$ cat config.mk
export PLATFORM = asap7
export DESIGN_NAME = gbuff_arbiter_flat
export DESIGN_NICKNAME = d
export VERILOG_FILES = /design/src/rtl/gbuff_arbiter_if.sv /design/src/rtl/gbuff_arbiter.sv /design/src/flat_wrapper.sv
export SDC_FILE = /design/constraint.sdc
export NUM_CORES = 1
export LEC_CHECK = 0
export ABC_AREA = 0
export BUFFER_PORTS_ARGS = -buffer_cell BUFx2_ASAP7_75t_R
export CAP_MARGIN = 20
export CORE_UTILIZATION = 35
export CORNER = TC
export CTS_CLUSTER_SIZE = 12
export DETAILED_ROUTE_END_ITERATION = 10
export PLACE_DENSITY = 0.68
export SLEW_MARGIN = 20
export SYNTH_ARGS = -nofsm -noshare
export SYNTH_HDL_FRONTEND = slang
export SYNTH_SLANG_ARGS = --single-unit
$ cat constraint.sdc
# times in ps, capacitances in fF
create_clock -name clk -period 390 [get_ports clk]
set_input_delay 78 -clock clk [delete_from_list [all_inputs] [get_ports clk]]
set_output_delay 78 -clock clk [all_outputs]
set_load 5 [all_outputs]
$ cat src/rtl/gbuff_arbiter_if.sv
// Requester-side and global-buffer-side signals of gbuff_arbiter.
// slave is the arbiter's view; master is the view of the surrounding engines and buffer.
`ifndef GBUFF_INDX_SIZE
`define GBUFF_INDX_SIZE 8
`endif
`ifndef WORD_SIZE
`define WORD_SIZE 32
`endif

interface gbuff_arbiter_if #(
  parameter int unsigned IDX_W  = `GBUFF_INDX_SIZE,
  parameter int unsigned WORD_W = `WORD_SIZE,
  parameter int unsigned LEN_W  = 8
);
  logic [2:0]          req;
  logic [2:0]          req_wr;
  logic [3*IDX_W-1:0]  req_base;
  logic [3*LEN_W-1:0]  req_len;
  logic [3*WORD_W-1:0] wdata;
  logic [2:0]          gnt;
  logic [2:0]          beat_ack;
  logic [2:0]          done;
  logic [WORD_W-1:0]   rdata;
  logic [2:0]          rvalid;
  logic                gb_wr_en;
  logic [IDX_W-1:0]    gb_index;
  logic [WORD_W-1:0]   gb_data_in;
  logic [WORD_W-1:0]   gb_data_out;

  modport master (
    output req, req_wr, req_base, req_len, wdata, gb_data_out,
    input  gnt, beat_ack, done, rdata, rvalid, gb_wr_en, gb_index, gb_data_in
  );

  modport slave (
    input  req, req_wr, req_base, req_len, wdata, gb_data_out,
    output gnt, beat_ack, done, rdata, rvalid, gb_wr_en, gb_index, gb_data_in
  );
endinterface

$ cat src/rtl/gbuff_arbiter.sv
// Round-robin burst arbiter sharing the single-port global buffer among three requesters,
// with per-burst auto-incrementing addresses and tagged read return.
`ifndef GBUFF_INDX_SIZE
`define GBUFF_INDX_SIZE 8
`endif
`ifndef WORD_SIZE
`define WORD_SIZE 32
`endif

module gbuff_arbiter #(
  parameter int unsigned IDX_W  = `GBUFF_INDX_SIZE,
  parameter int unsigned WORD_W = `WORD_SIZE,
  parameter int unsigned LEN_W  = 8
) (
  input logic            clk,
  input logic            rst,
  gbuff_arbiter_if.slave bus
);

  typedef enum logic [0:0] {StIdle, StBurst} state_e;

  state_e             state_q, state_d;
  logic [1:0]         last_q, last_d;
  logic [1:0]         own_q, own_d;
  logic               wr_q, wr_d;
  logic [IDX_W-1:0]   base_q, base_d;
  logic [LEN_W-1:0]   len_q, len_d;
  logic [LEN_W-1:0]   cnt_q, cnt_d;
  logic [2:0]         rvalid_q, rvalid_d;

  logic [1:0]         cand1, cand2, winner;
  logic [2:0]         own_oh;
  logic               last_beat;

  function automatic logic [1:0] next_port(input logic [1:0] p);
    return (p == 2'd2) ? 2'd0 : p + 2'd1;
  endfunction

  // Search order is last+1, last+2, then last itself.
  always_comb begin
    cand1 = next_port(last_q);
    cand2 = next_port(cand1);
    if (bus.req[cand1])      winner = cand1;
    else if (bus.req[cand2]) winner = cand2;
    else                     winner = last_q;
  end

  assign own_oh    = 3'b001 << own_q;
  assign last_beat = (cnt_q == len_q);

  always_ff @(posedge clk or negedge rst) begin
    if (!rst) begin
      state_q <= StIdle;
    end else begin
      state_q <= state_d;
    end
  end

  always_ff @(posedge clk or negedge rst) begin
    if (!rst) begin
      last_q   <= 2'd2;
      own_q    <= 2'd0;
      wr_q     <= 1'b0;
      base_q   <= '0;
      len_q    <= '0;
      cnt_q    <= '0;
      rvalid_q <= 3'b000;
    end else begin
      last_q   <= last_d;
      own_q    <= own_d;
      wr_q     <= wr_d;
      base_q   <= base_d;
      len_q    <= len_d;
      cnt_q    <= cnt_d;
      rvalid_q <= rvalid_d;
    end
  end

  always_comb begin
    state_d  = state_q;
    last_d   = last_q;
    own_d    = own_q;
    wr_d     = wr_q;
    base_d   = base_q;
    len_d    = len_q;
    cnt_d    = cnt_q;
    rvalid_d = 3'b000;
    unique case (state_q)
      StIdle: begin
        if (|bus.req) begin
          state_d = StBurst;
          last_d  = winner;
          own_d   = winner;
          wr_d    = bus.req_wr[winner];
          base_d  = bus.req_base[int'(winner)*IDX_W +: IDX_W];
          len_d   = bus.req_len[int'(winner)*LEN_W +: LEN_W];
          cnt_d   = '0;
        end
      end
      StBurst: begin
        // Registered to line up with the buffer's one-cycle read.
        rvalid_d = wr_q ? 3'b000 : own_oh;
        if (last_beat) state_d = StIdle;
        else           cnt_d   = cnt_q + 1'b1;
      end
      default: state_d = StIdle;
    endcase
  end

  always_comb begin
    bus.gnt        = 3'b000;
    bus.beat_ack   = 3'b000;
    bus.done       = 3'b000;
    bus.gb_wr_en   = 1'b0;
    bus.gb_index   = '0;
    bus.gb_data_in = '0;
    if (state_q == StBurst) begin
      bus.gnt      = own_oh;
      bus.beat_ack = own_oh;
      bus.done     = last_beat ? own_oh : 3'b000;
      bus.gb_wr_en = wr_q;
      bus.gb_index = base_q + IDX_W'(cnt_q);
      if (wr_q) bus.gb_data_in = bus.wdata[int'(own_q)*WORD_W +: WORD_W];
    end
  end

  assign bus.rvalid = rvalid_q;
  assign bus.rdata  = bus.gb_data_out;

endmodule

$ cat src/flat_wrapper.sv
// flat-port wrapper written by rule: the top's interface ports become plain ports
module gbuff_arbiter_flat 
#(
  parameter int unsigned IDX_W  = `GBUFF_INDX_SIZE,
  parameter int unsigned WORD_W = `WORD_SIZE,
  parameter int unsigned LEN_W  = 8
)
  (clk, rst, bus_req, bus_req_wr, bus_req_base, bus_req_len, bus_wdata, bus_gb_data_out, bus_gnt, bus_beat_ack, bus_done, bus_rdata, bus_rvalid, bus_gb_wr_en, bus_gb_index, bus_gb_data_in);
  gbuff_arbiter_if #(.IDX_W(IDX_W), .WORD_W(WORD_W), .LEN_W(LEN_W)) bus_i ();
  input logic clk;
  input logic rst;
  input wire logic [$bits(bus_i.req)-1:0] bus_req;
  input wire logic [$bits(bus_i.req_wr)-1:0] bus_req_wr;
  input wire logic [$bits(bus_i.req_base)-1:0] bus_req_base;
  input wire logic [$bits(bus_i.req_len)-1:0] bus_req_len;
  input wire logic [$bits(bus_i.wdata)-1:0] bus_wdata;
  input wire logic [$bits(bus_i.gb_data_out)-1:0] bus_gb_data_out;
  output wire logic [$bits(bus_i.gnt)-1:0] bus_gnt;
  output wire logic [$bits(bus_i.beat_ack)-1:0] bus_beat_ack;
  output wire logic [$bits(bus_i.done)-1:0] bus_done;
  output wire logic [$bits(bus_i.rdata)-1:0] bus_rdata;
  output wire logic [$bits(bus_i.rvalid)-1:0] bus_rvalid;
  output wire logic [$bits(bus_i.gb_wr_en)-1:0] bus_gb_wr_en;
  output wire logic [$bits(bus_i.gb_index)-1:0] bus_gb_index;
  output wire logic [$bits(bus_i.gb_data_in)-1:0] bus_gb_data_in;
  assign bus_i.req = bus_req;
  assign bus_i.req_wr = bus_req_wr;
  assign bus_i.req_base = bus_req_base;
  assign bus_i.req_len = bus_req_len;
  assign bus_i.wdata = bus_wdata;
  assign bus_i.gb_data_out = bus_gb_data_out;
  assign bus_gnt = bus_i.gnt;
  assign bus_beat_ack = bus_i.beat_ack;
  assign bus_done = bus_i.done;
  assign bus_rdata = bus_i.rdata;
  assign bus_rvalid = bus_i.rvalid;
  assign bus_gb_wr_en = bus_i.gb_wr_en;
  assign bus_gb_index = bus_i.gb_index;
  assign bus_gb_data_in = bus_i.gb_data_in;
  gbuff_arbiter #(.IDX_W(IDX_W), .WORD_W(WORD_W), .LEN_W(LEN_W)) u_core (.clk(clk), .rst(rst), .bus(bus_i));
endmodule
# Word-level counts from Yosys, hierarchy flattened
# Cells that the tools add are included.
# totals
regBits,33
in_bits,184
out_inout_bits,85
# classes
addsub,4
n_lt_le_gt_ge,3
n_eq_ne,5
n_shift,4
mux,25
bitwise_logic,1
reduce_logical,3
# ops
op,count
indexed part select 96 x 8 -> 32 bit,1
two-way mux 32 bit,2
indexed part select 24 x 6 -> 8 bit,2
two-way mux 8 bit,3
one-hot mux 8 bit (2 select lines),1
two-way mux 3 bit,5
less-than comparator 2 x 3 -> 1 bit (second input constant),3
adder 8 x 1 -> 8 bit (second input constant),1
adder 8 bit,1
== test 8 bit,1
two-way mux 2 bit,4
binary-select mux 1 bit (select 2 bit),3
two-way mux 1 bit,6
adder 2 x 1 -> 2 bit (second input constant),2
== test 2 bit (second input constant),2
AND reduction 2 bit,2
OR reduction 3 bit,1
left shift 1 x 2 -> 3 bit (first input constant),1
inequality test 2 x 1 -> 1 bit (second input constant),1
inequality test 2 bit (second input constant),1
one-hot mux 1 bit (2 select lines),1
NOT 1 bit,1

# Depth between registers and ports, before layout
# Gate-level depths: netlist of the first run.
# logic_depth
depth_word,10
depth_mapped,8

# Worst setup path after synthesis of the first run
# No wires, ideal clock.
# synth_timing
path_kind,reg2out
start,reg u_core.cnt_q[0]
end,out bus_gb_index[6]
arrival_time_ps,272.3
path_slack_ps,39.7
path_stages_with_launch,9
path_cell_list,DFFASRHQNx1 BUFx6f NOR2x1 FAx1 MAJx3 OA221x2 NOR2x1 XNOR2x2 AND2x2
# synth_between
elab_chain_cells,2
# synth_lines
item,line_no,rtl
from (decl),gbuff_arbiter.sv:28,"logic [LEN_W-1:0] cnt_q, cnt_d;"
from (signal assigned),gbuff_arbiter.sv:74,cnt_q <= cnt_d;
adder 8 bit,gbuff_arbiter.sv:122,bus.gb_index = base_q + IDX_W'(cnt_q);
two-way mux 8 bit,gbuff_arbiter.sv:117,if (state_q == StBurst) begin
to (decl),flat_wrapper.sv:24,output wire logic [$bits(bus_i.gb_index)-1:0] bus_gb_index;
# No other way between the ends.

# Worst setup path after layout of the first run
# Ends and elaborated chain as after synthesis.

==> out/qor.txt, run 1 <==
Status - finished, violations left
Failing checks - setup timing
Final cell count without fillers - 746
FMAX - 2.43 GHz
CP dominant cell by count - NOR2x1
RR Startpoint - u_core.own_q[0]
Final Cycle Share - 106%
Setup TNS - -98.1 ps
Clock skew - 3.12 ps
# diodes - 0
# setup viols final - 7
ANT nets after route - 0
PortBufs - 204
Critical path type - register to output port
Setup WS pre-CTS - 33.7 ps
CTS tree - built
Worst r2r path cells - 7
VDD IR max - 0.00542 V
Starting Density - 35.9%
Slew HR - 55.1%
DP HPWL - 1.23 mm
Critical Path RT - 312 ps
Max_cap viols - 0
H-tree depth - 2
Crit path DAT - 334 ps
Via Count - 4,997
Crit-path slowest cell - DFFASRHQNx1
CP Buf/Inv Count - 1
Die width - 14.4 microns
Number of remaining DRC errors - 0
Min Hold Slack - 41.9 ps
Via/cell ratio - 6.70
Vias in the first global route - 4,787
IO Pins - 269
Least-Margin Pin Slew - 144 ps
Layout area overhead - 32.1%
Clk Latency, worst-skew pair - 56 ps
Clock buffer depth - 2
Reg-to-reg slack, setup - 80 ps
Area of the multi-input gates - 34.7 sq um
Core Box Area - 150 sq um
FF+latch count, synth - 32
Setup WS post-layout - -22.2 ps
Syn avg cell area - 0.120 sq um
Critical Path Sink Type - output port
Synth Cell Area - 53.7 sq um
Clock sinks - 32
Largest net degree at the start of global routing - 40
Die area - 207 sq um
Routed wire per std cell - 2.02 microns
Period minus WS final - 412 ps
WL final - 1.51 mm
GRT M4 Usage - 3.07%
DR iter-0 viols - 96
Placed cell count - 721
RSZ-0062 raised after global routing - true
CP startpoint kind - register
GR Util M2 - 18.0%
Sequential share of the synthesized area - 22.6%
Clk slew on worst S/H paths - 22 ps
Fill cells - 796
Critical-path cell list - NOR2x1 -> FAx1 -> MAJx3 -> OA221x2 -> NOR2x1 -> XNOR2x2 -> AND2x4 -> BUFx6f
Synth Warn # - 1
Max-slew violations - 0
Total GRT Usage - 8.43%
Netlist cell types - 37
Slowest stage delay, CP - 69 ps
Synth Instances - 449
First-pass GRT wire length - 2.29 mm
Final Hold Violating Endpoints - 0
# nets final - 840
First-pass iteration count of the detailed router - 4
Lkg Pwr - 54.9 nW
Reg area - 12.1 sq um
GR Layer Usage M3 - 15.5%
Cell Rows - 45
Pwr Density - 20,300 nW/um^2
Root buffer cell - BUFx4
CTS Buf Count - 5
Routability congestion estimate - 0.594
Top delay family on crit path - adder cells
Reg-to-reg critical path endpoint - u_core.base_q[1]
Post-CTS Hold Fix Bufs - 0
Worst-path maximum fanout - 2
Gr ovfl total - 0
Share of cells above drive strength 1 - 55.9%
HP Class - input port to async pin
Top Usage Layer GRT - M2
Die outline height - 14.4 microns
==> final cells by class <==
cell class	count	share of cell area (%)
clock buffers	6	0.822
well taps	90	3.70
multi-input cells	325	48.9
clock inverters	2	0.267
tie cells	32	1.97
flip-flops and latches	32	17.1
inverters	20	1.23
repair buffers	239	26.0
==> kinds of logic after synthesis <==
family                     share of synthesized area, %
and+or+nand+nor                                    25.7
xor gates and xnor gates                           5.73
other                                            0.0814
AOI/OAI and AO/OA                                  31.8
DFF                                                22.6
buffers and inverters                              13.0
adders and majority gates                          1.14
==> registers in the layout, summed over array words and instances (netlist names) <==
register	count
u_core.own_q	2
u_core.wr_q	1
u_core.cnt_q	8
u_core.bus.rvalid	3
u_core.len_q	8
u_core.base_q	8
u_core.state_q	1
u_core.last_q	1
==> power by group <==
part / switching (mW) / internal, mW
logic: 0.579 / 0.577
clock network: 0.0369 / 0.0285
registers: 0.0553 / 0.162
==> synthesized netlist by cell type <==
master / n / share of area, %
AND2x2: 82 / 13
BUFx2: 58 / 7.9
AO21x1: 56 / 9.1
NAND2x1: 41 / 6.7
AO22x1: 33 / 8.1
DFFASRHQNx1: 32 / 23
AOI21x1: 20 / 4.3
INVx1: 20 / 1.6
AOI22x1: 18 / 4.9
XOR2x2: 11 / 3.3
BUFx6f: 9 / 2.4
NOR2x1: 9 / 1.5
OR4x1: 8 / 1.5
AND3x1: 7 / 1.1
XNOR2x2: 6 / 1.8
OA21x2: 5 / 0.95
OAI21x1: 4 / 0.87
OR3x1: 4 / 0.65
OA22x2: 3 / 0.81
BUFx3: 2 / 0.33
MAJx2: 2 / 0.49
OA31x2: 2 / 0.81
OR2x2: 2 / 0.33
XOR2x1: 2 / 0.65
AND2x4: 1 / 0.27
AO221x2: 1 / 0.30
AO31x2: 1 / 0.43
AO32x1: 1 / 0.22
BUFx12f: 1 / 0.49
BUFx4f: 1 / 0.22
FAx1: 1 / 0.38
MAJx3: 1 / 0.27
NOR3x1: 1 / 0.30
OA211x2: 1 / 0.22
OA221x2: 1 / 0.43
OA222x2: 1 / 0.33
TIEHIx1: 1 / 0.081
==> metal layers <==
layer / wire length, microns / part of all wire, % / vias to the layer above
M7: 0 / 0 / -
M6: 8 / 0.53 / 0
M5: 149 / 9.9 / 16
M4: 184 / 12 / 174
M3: 654 / 43 / 406
M2: 513 / 34 / 2525
M1: - / - / 1876
==> worst max path at each step <==
stage | startpoint | to | slack (ps) | cells after the start
after global placement | u_core.cnt_q[1] | bus_gb_index[6] | 36 | 8
after CTS | u_core.cnt_q[0] | bus_done[2] | -23 | 7
after global routing | u_core.cnt_q[0] | bus_gb_index[6] | -31 | 8
final | u_core.cnt_q[0] | bus_gb_index[6] | -22 | 8
after floorplan | u_core.cnt_q[0] | bus_gb_index[6] | 40 | 8
after detailed placement | u_core.cnt_q[1] | bus_gb_index[6] | 34 | 8
==> stage by stage <==
stage / area (sq um) / utilization (%) / power, mW
final: 70.9 / 47.4 / 1.44
after global routing: 70.9 / 47.4 / 1.49
after CTS: 70.0 / 46.8 / 1.40
after detailed placement: 68.2 / 45.6 / 1.29
after global placement: 68.2 / 45.6 / 1.28
after floorplan: 55.1 / - / 1.12
==> layout by cell type, fill, tap and decap left out, types with 6 or more instances in the layout <==
master       instances
AOI22x1             18
XOR2x2              11
TIEHIx1             32
OR4x1                8
AO21x1              56
AND3x1               7
XNOR2x2              6
BUFx6f               7
BUFx2              197
NAND2x1             41
BUFx3               36
DFFASRHQNx1         32
AO22x1              33
AOI21x1             20
INVx1               20
NOR2x1               9
AND2x2              80
==> what timing repair did <==
item	CTS	global route
pin swaps	7	12
setup buffers	9	8
setup endpoints to repair	9	12
endpoints found under the hold margin	0	0
gates cloned	0	0
resized for setup	9	10
Note: power is estimated with default switching activity, not from simulation.
==> run 2, diff against run 1 <==
--- a/config.mk
+++ b/config.mk
@@ -5,7 +5,7 @@
 export SDC_FILE = /design/constraint.sdc
 export NUM_CORES = 1
 export LEC_CHECK = 0
-export ABC_AREA = 0
+export ABC_AREA = 1
 export BUFFER_PORTS_ARGS = -buffer_cell BUFx2_ASAP7_75t_R
 export CAP_MARGIN = 20
 export CORE_UTILIZATION = 35
==> run 2 against run 1 <==
  * The flow now finishes without violations
  * Synthesized cell count grew 8.2%
  * Critical endpoint is now bus_gb_data_in[5]
  * Critical path depth is 1 lower
  * Critical path type unchanged
  * Core utilization fell by 0.61 points
  * Clock skew up 1.6 ps
  * Non-clock buffer count shrank 7
  * First-iteration DRC count increased by 6.3%
==> out/qor.txt, run 2 <==
Critical path type - register to output port
FMAX - 2.63 GHz
Pwr Density - 20,800 nW/um^2
Most instantiated library cell after synthesis - AOI21x1
Slew HR - 54.4%
Synth cell count leaders - AOI21x1, INVx1, AND2x2
Synth Instances - 486
WL final - 1.47 mm
Routed wire per std cell - 1.87 microns
Psw - 0.773 mW
Post-CTS Hold Fix Bufs - 0
Final Cycle Share - 97.4%
Die area - 212 sq um
IO Pins - 269
Setup WS pre-CTS - 30.2 ps
Synth Cell Area - 55.1 sq um
First-pass GRT wire length - 2.25 mm
First-pass iteration count of the detailed router - 4
Clock sinks - 32
FF+latch count, synth - 32
Netlist cell types - 33
Synth Warn # - 1
Lkg Pwr - 54.1 nW
Total GRT Usage - 8.08%
Number of remaining DRC errors - 0
# diodes - 0
Post-synth top area cell - DFFASRHQNx1
HP Class - input port to register
CTS Buf Count - 5
Hold depth - 3
Sequential share of the synthesized area - 22.0%
Clock skew - 4.72 ps
Clock power share - 4.7%
Largest net degree at the start of global routing - 34
Sequential share of power - 13.5%
Vias in the first global route - 4,661
H-tree depth - 2
Syn avg cell area - 0.113 sq um
Share of cells above drive strength 1 - 49.5%
Die outline height - 14.6 microns
Most frequent cells in the layout - BUFx2, AOI21x1, AND2x2
CTS tree - built
Post-synth top area share - 22.0%
Setup TNS - 0 ps
Worst-path maximum fanout - 33
Switching share of power - 51.1%
Ys flop type - DFFASRHQNx1
Clock buffer depth - 2
Period minus WS final - 380 ps
Status - finished, final reports clean
Fill cells - 802
Combinational power share - 81.8%
# setup viols final - 0
Crit path DAT - 302 ps
Cell Rows - 46
Least-Margin Pin Slew - 146 ps
Critical Path Sink Type - output port
ANT nets after route - 0
Critical Path RT - 312 ps
# nets final - 879
Routability congestion estimate - 0.621
Synth top area cells - DFFASRHQNx1, AOI21x1, AND2x2
FFs w/ async S/R, synth - 100%
DP HPWL - 1.24 mm
Max-slew violations - 0
VDD IR max - 0.00427 V
Most common cell after layout, fill and taps aside - BUFx2
PortBufs - 204
Via Count - 4,806
Die width - 14.6 microns
Max_cap viols - 0
Clk Latency, worst-skew pair - 56 ps
Layout area overhead - 31.5%
Worst r2r path cells - 11
Core Box Area - 155 sq um
Via/cell ratio - 6.11
Setup WS post-layout - 9.95 ps
Clk slew on worst S/H paths - 23 ps
Final Hold Violating Endpoints - 0
Starting Density - 35.6%
DR iter-0 viols - 102
Biggest regs - u_core.base_q (8), u_core.cnt_q (8), u_core.len_q (8)
Root buffer cell - BUFx4
Gr ovfl total - 0
CP startpoint kind - register
P_int - 0.738 mW
RSZ-0062 raised after global routing - false
## run 2: area by class of cell
cell class,instances,area (sq um),share of cell area [%]
Multi-Input combinational cell,329,35.0,48.2
Tap cell,92,2.68,3.70
Timing Repair Buffer,232,17.6,24.2
Tie cell,32,1.40,1.93
Inverter,62,2.92,4.02
Sequential cell,32,12.1,16.7
Clock inverter,2,0.160,0.221
Clock buffer,6,0.714,0.985
## run 2: worst paths after layout
kind | startpoint | end | slack [ps]
max in group asynchronous | rst | u_core.last_q[1] | 278
max | u_core.own_q[1] | bus_gb_data_in[5] | 10
max reg2reg | u_core.own_q[0] | u_core.len_q[5] | 54
min reg2reg | u_core.cnt_q[7] | u_core.cnt_q[7] | 71
min in group asynchronous | rst | u_core.cnt_q[5] | 44
min | bus_req_base[23] | u_core.base_q[7] | 42
## run 2: power groups by stage
stage / Combinational (mW) / Clock, mW / Sequential (mW)
final: 1.24 / 0.0716 / 0.204
after floorplan: 1.03 / 0 / 0.202
after global routing: 1.29 / 0.0752 / 0.208
after detailed placement: 1.18 / 0 / 0.215
after global placement: 1.17 / 0 / 0.214
after CTS: 1.21 / 0.0725 / 0.205
## run 2: per-stage QoR
step | utilization, % | std cells | instance area [sq um] | hold WS [ps] | power [mW]
5_1_grt | 46.8 | 787 | 72.5 | 40.9 | 1.58
3_5_place_dp | 44.9 | 762 | 69.6 | 72.3 | 1.40
4_1_cts | 46.1 | 779 | 71.4 | 41.5 | 1.49
6_report | 46.8 | 787 | 72.5 | 42.2 | 1.51
3_3_place_gp | 44.9 | 762 | 69.6 | 71.8 | 1.38
2_1_floorplan | - | 517 | 56.5 | 51.3 | 1.24
## run 2: critical path: stages (launching register included)
cell and delay, ps:
DFFASRHQNx1 72, INVx2 19, NOR2x1 15, BUFx6f 28, AO22x1 37, AO21x1 24, AND2x2 20, BUFx2 27
## run 2: logic make-up (layout without fill, tap and decap cells)
logic type                 after synthesis  after routing  share of synthesized area [%]
AOI/OAI and AO/OA                      157            157                           31.8
xor gates and xnor gates                17             17                           4.94
adders and majority gates                2              2                          0.608
buffers and inverters                  124            302                           15.0
DFF                                     32             32                           22.0
other                                    1             32                         0.0793
and+or+nand+nor                        153            153                           25.5
## run 2: repair_timing
item	CTS	global route
setup buffers	9	6
pin swaps	0	3
setup endpoints to repair	39	36
cloned	0	2
resized for setup	5	13
## run 2: per-layer routing
| metal | wire [microns] | up-vias | track usage (%) |
|---|---|---|---|
| M1 | - | 1932 | - |
| M2 | 536 | 2377 | 17.9 |
| M3 | 607 | 335 | 14.1 |
| M4 | 200 | 156 | 3.74 |
| M5 | 126 | 6 | 4.03 |
| M6 | 0 | 0 | 0.0916 |
| M7 | 0 | - | 0 |
==> run 3, diff against run 2 <==
--- a/config.mk
+++ b/config.mk
@@ -8,11 +8,11 @@
 export ABC_AREA = 1
 export BUFFER_PORTS_ARGS = -buffer_cell BUFx2_ASAP7_75t_R
 export CAP_MARGIN = 20
-export CORE_UTILIZATION = 35
+export CORE_UTILIZATION = 46
 export CORNER = TC
 export CTS_CLUSTER_SIZE = 12
 export DETAILED_ROUTE_END_ITERATION = 10
-export PLACE_DENSITY = 0.68
+export PLACE_DENSITY = 0.85
 export SLEW_MARGIN = 20
 export SYNTH_ARGS = -nofsm -noshare
 export SYNTH_HDL_FRONTEND = slang
==> run 3 against run 2 <==
  * Critical path depth did not move
  * Cell area fell by 0.68%
  * Register-to-register slack got worse by 7 ps
  * Routed wire length fell by 2.7%
==> out/qor.txt, run 3 (synthesized netlist as in run 2, its figures left out) <==
Status - finished, final reports clean
Min Hold Slack - 43.1 ps
Die width - 12.9 microns
Largest net degree at the start of global routing - 36
Clk slew on worst S/H paths - 20 ps
Routed wire per std cell - 1.85 microns
Critical Path RT - 312 ps
Least-Margin Pin Slew - 147 ps
Most common cell after layout, fill and taps aside - BUFx2
Layout area overhead - 30.6%
Final Core Density - 61.2%
Root buffer cell - BUFx4
Switching share of power - 51.0%
FMAX - 2.62 GHz
Psw - 0.772 mW
VDD IR max - 0.0104 V
Die area - 168 sq um
Final Hold Violating Endpoints - 0
Total GRT Usage - 10.2%
Clk Latency, worst-skew pair - 54 ps
Sequential share of power - 13.5%
Die outline height - 12.9 microns
H-tree depth - 2
Core Box Area - 118 sq um
Critical-path cell list - INVx2 -> NOR2x2 -> BUFx6f -> AO22x1 -> AO21x1 -> AND2x2 -> BUFx2
# nets final - 878
Slowest stage delay, CP - 70 ps
Cell Rows - 40
Biggest regs - u_core.base_q (8), u_core.cnt_q (8), u_core.len_q (8)
Via/cell ratio - 6.39
Fill cells - 631
Share of cells above drive strength 1 - 49.6%
Clock sinks - 32
First-pass GRT wire length - 2.23 mm
# diodes - 0
Crit path from - u_core.own_q[0]
CTS tree - built
Placed cell count - 751
DP HPWL - 1.21 mm
Max-slew violations - 0
Period minus WS final - 381 ps
Number of remaining DRC errors - 0
Max_cap viols - 0
Critical Path Sink Type - output port
Clock skew - 3.27 ps
HP Class - input port to async pin
Most frequent cells in the layout - BUFx2, AOI21x1, AND2x2
Crit path DAT - 303 ps
P_int - 0.743 mW
CP startpoint kind - register
First-pass iteration count of the detailed router - 3
IO Pins - 269
Clock power share - 4.5%
CTS Buf Count - 5
Wire length on M3 - 621 microns
DR iter-0 viols - 124
M2 Wirelength - 486 microns
WL final - 1.43 mm
M4 wire len - 183 microns
Starting Density - 46.8%
Clock buffer depth - 2
Max Used Layer - M6
Final Cycle Share - 97.8%
Crit-path slowest cell - DFFASRHQNx1
Pwr Density - 21,000 nW/um^2
Via Count - 4,944
RR Startpoint - u_core.own_q[0]
Vias in the first global route - 4,939
Gr ovfl total - 0
Combinational power share - 82.0%
Critical path type - register to output port
Worst-path maximum fanout - 24
Slew HR - 54.1%
Final cell count without fillers - 774
ANT nets after route - 0
# setup viols final - 0
Lkg Pwr - 53.7 nW
PortBufs - 204
Routability congestion estimate - 0.603
## run 3: timing repair
| action | CTS | global route |
|---|---|---|
| hold endpoints to repair | 0 | 0 |
| resized for setup | 10 | 8 |
| hold buffers | 0 | 0 |
| pin swaps | 1 | 5 |
| setup buffers | 9 | 6 |
| endpoints found under the setup margin | 37 | 35 |
## run 3: routing by layer
metal  vias to the layer above  GRT usage, %
M3                         365          18.4
M2                        2458          22.3
M7                           -             0
M1                        1930             -
M4                         181          3.35
M6                           0         0.264
M5                          10          6.23
## run 3: per-stage QoR
stage	total power [mW]	worst slack, ps	setup TNS [ps]	cell area [sq um]
5_1_grt	1.58	-0.668	-0.668	72.0
6_report	1.52	8.58	0	72.0
4_1_cts	1.49	0.617	0	71.3
2_1_floorplan	1.24	48.6	0	56.5
3_5_place_dp	1.40	38.5	0	69.4
3_3_place_gp	1.38	43.6	0	69.4
## run 3: final timing paths
check                                     end  slack, ps  depth (start not counted)
max                        bus_gb_data_in[16]          9                          7
min                           u_core.len_q[1]         43                          1
max reg2reg                  u_core.base_q[5]         47                         11
min reg2reg                   u_core.cnt_q[7]         72                          1
max in group asynchronous    u_core.last_q[1]        275                          1
min in group clk             u_core.base_q[7]         45                          3
## run 3: worst max-delay path: cells and delay by family, from the launching register on
| kind | cells | cell delay (ps) |
|---|---|---|
| buffers and inverters | 3 | 77 |
| AOI/OAI and AO/OA | 2 | 57 |
| and+or+nand+nor | 2 | 40 |
| DFF | 1 | 70 |
## run 3: layout make-up
type	instances	area (sq um)	share of cell area, %
multi-input cells	329	35.0	48.6
repair buffers	231	17.4	24.2
flip-flops and latches	32	12.1	16.8
inverters	62	2.92	4.05
well taps	80	2.33	3.24
tie cells	32	1.40	1.94
clock buffers	8	0.831	1.15
## run 3: power groups by stage
| stage | Sequential, mW | Clock, mW | Combinational [mW] |
|---|---|---|---|
| after floorplan | 0.202 | 0 | 1.03 |
| after global placement | 0.209 | 0 | 1.17 |
| after detailed placement | 0.211 | 0 | 1.19 |
| after CTS | 0.202 | 0.0684 | 1.22 |
| after global routing | 0.208 | 0.0716 | 1.30 |
| final | 0.205 | 0.0681 | 1.24 |
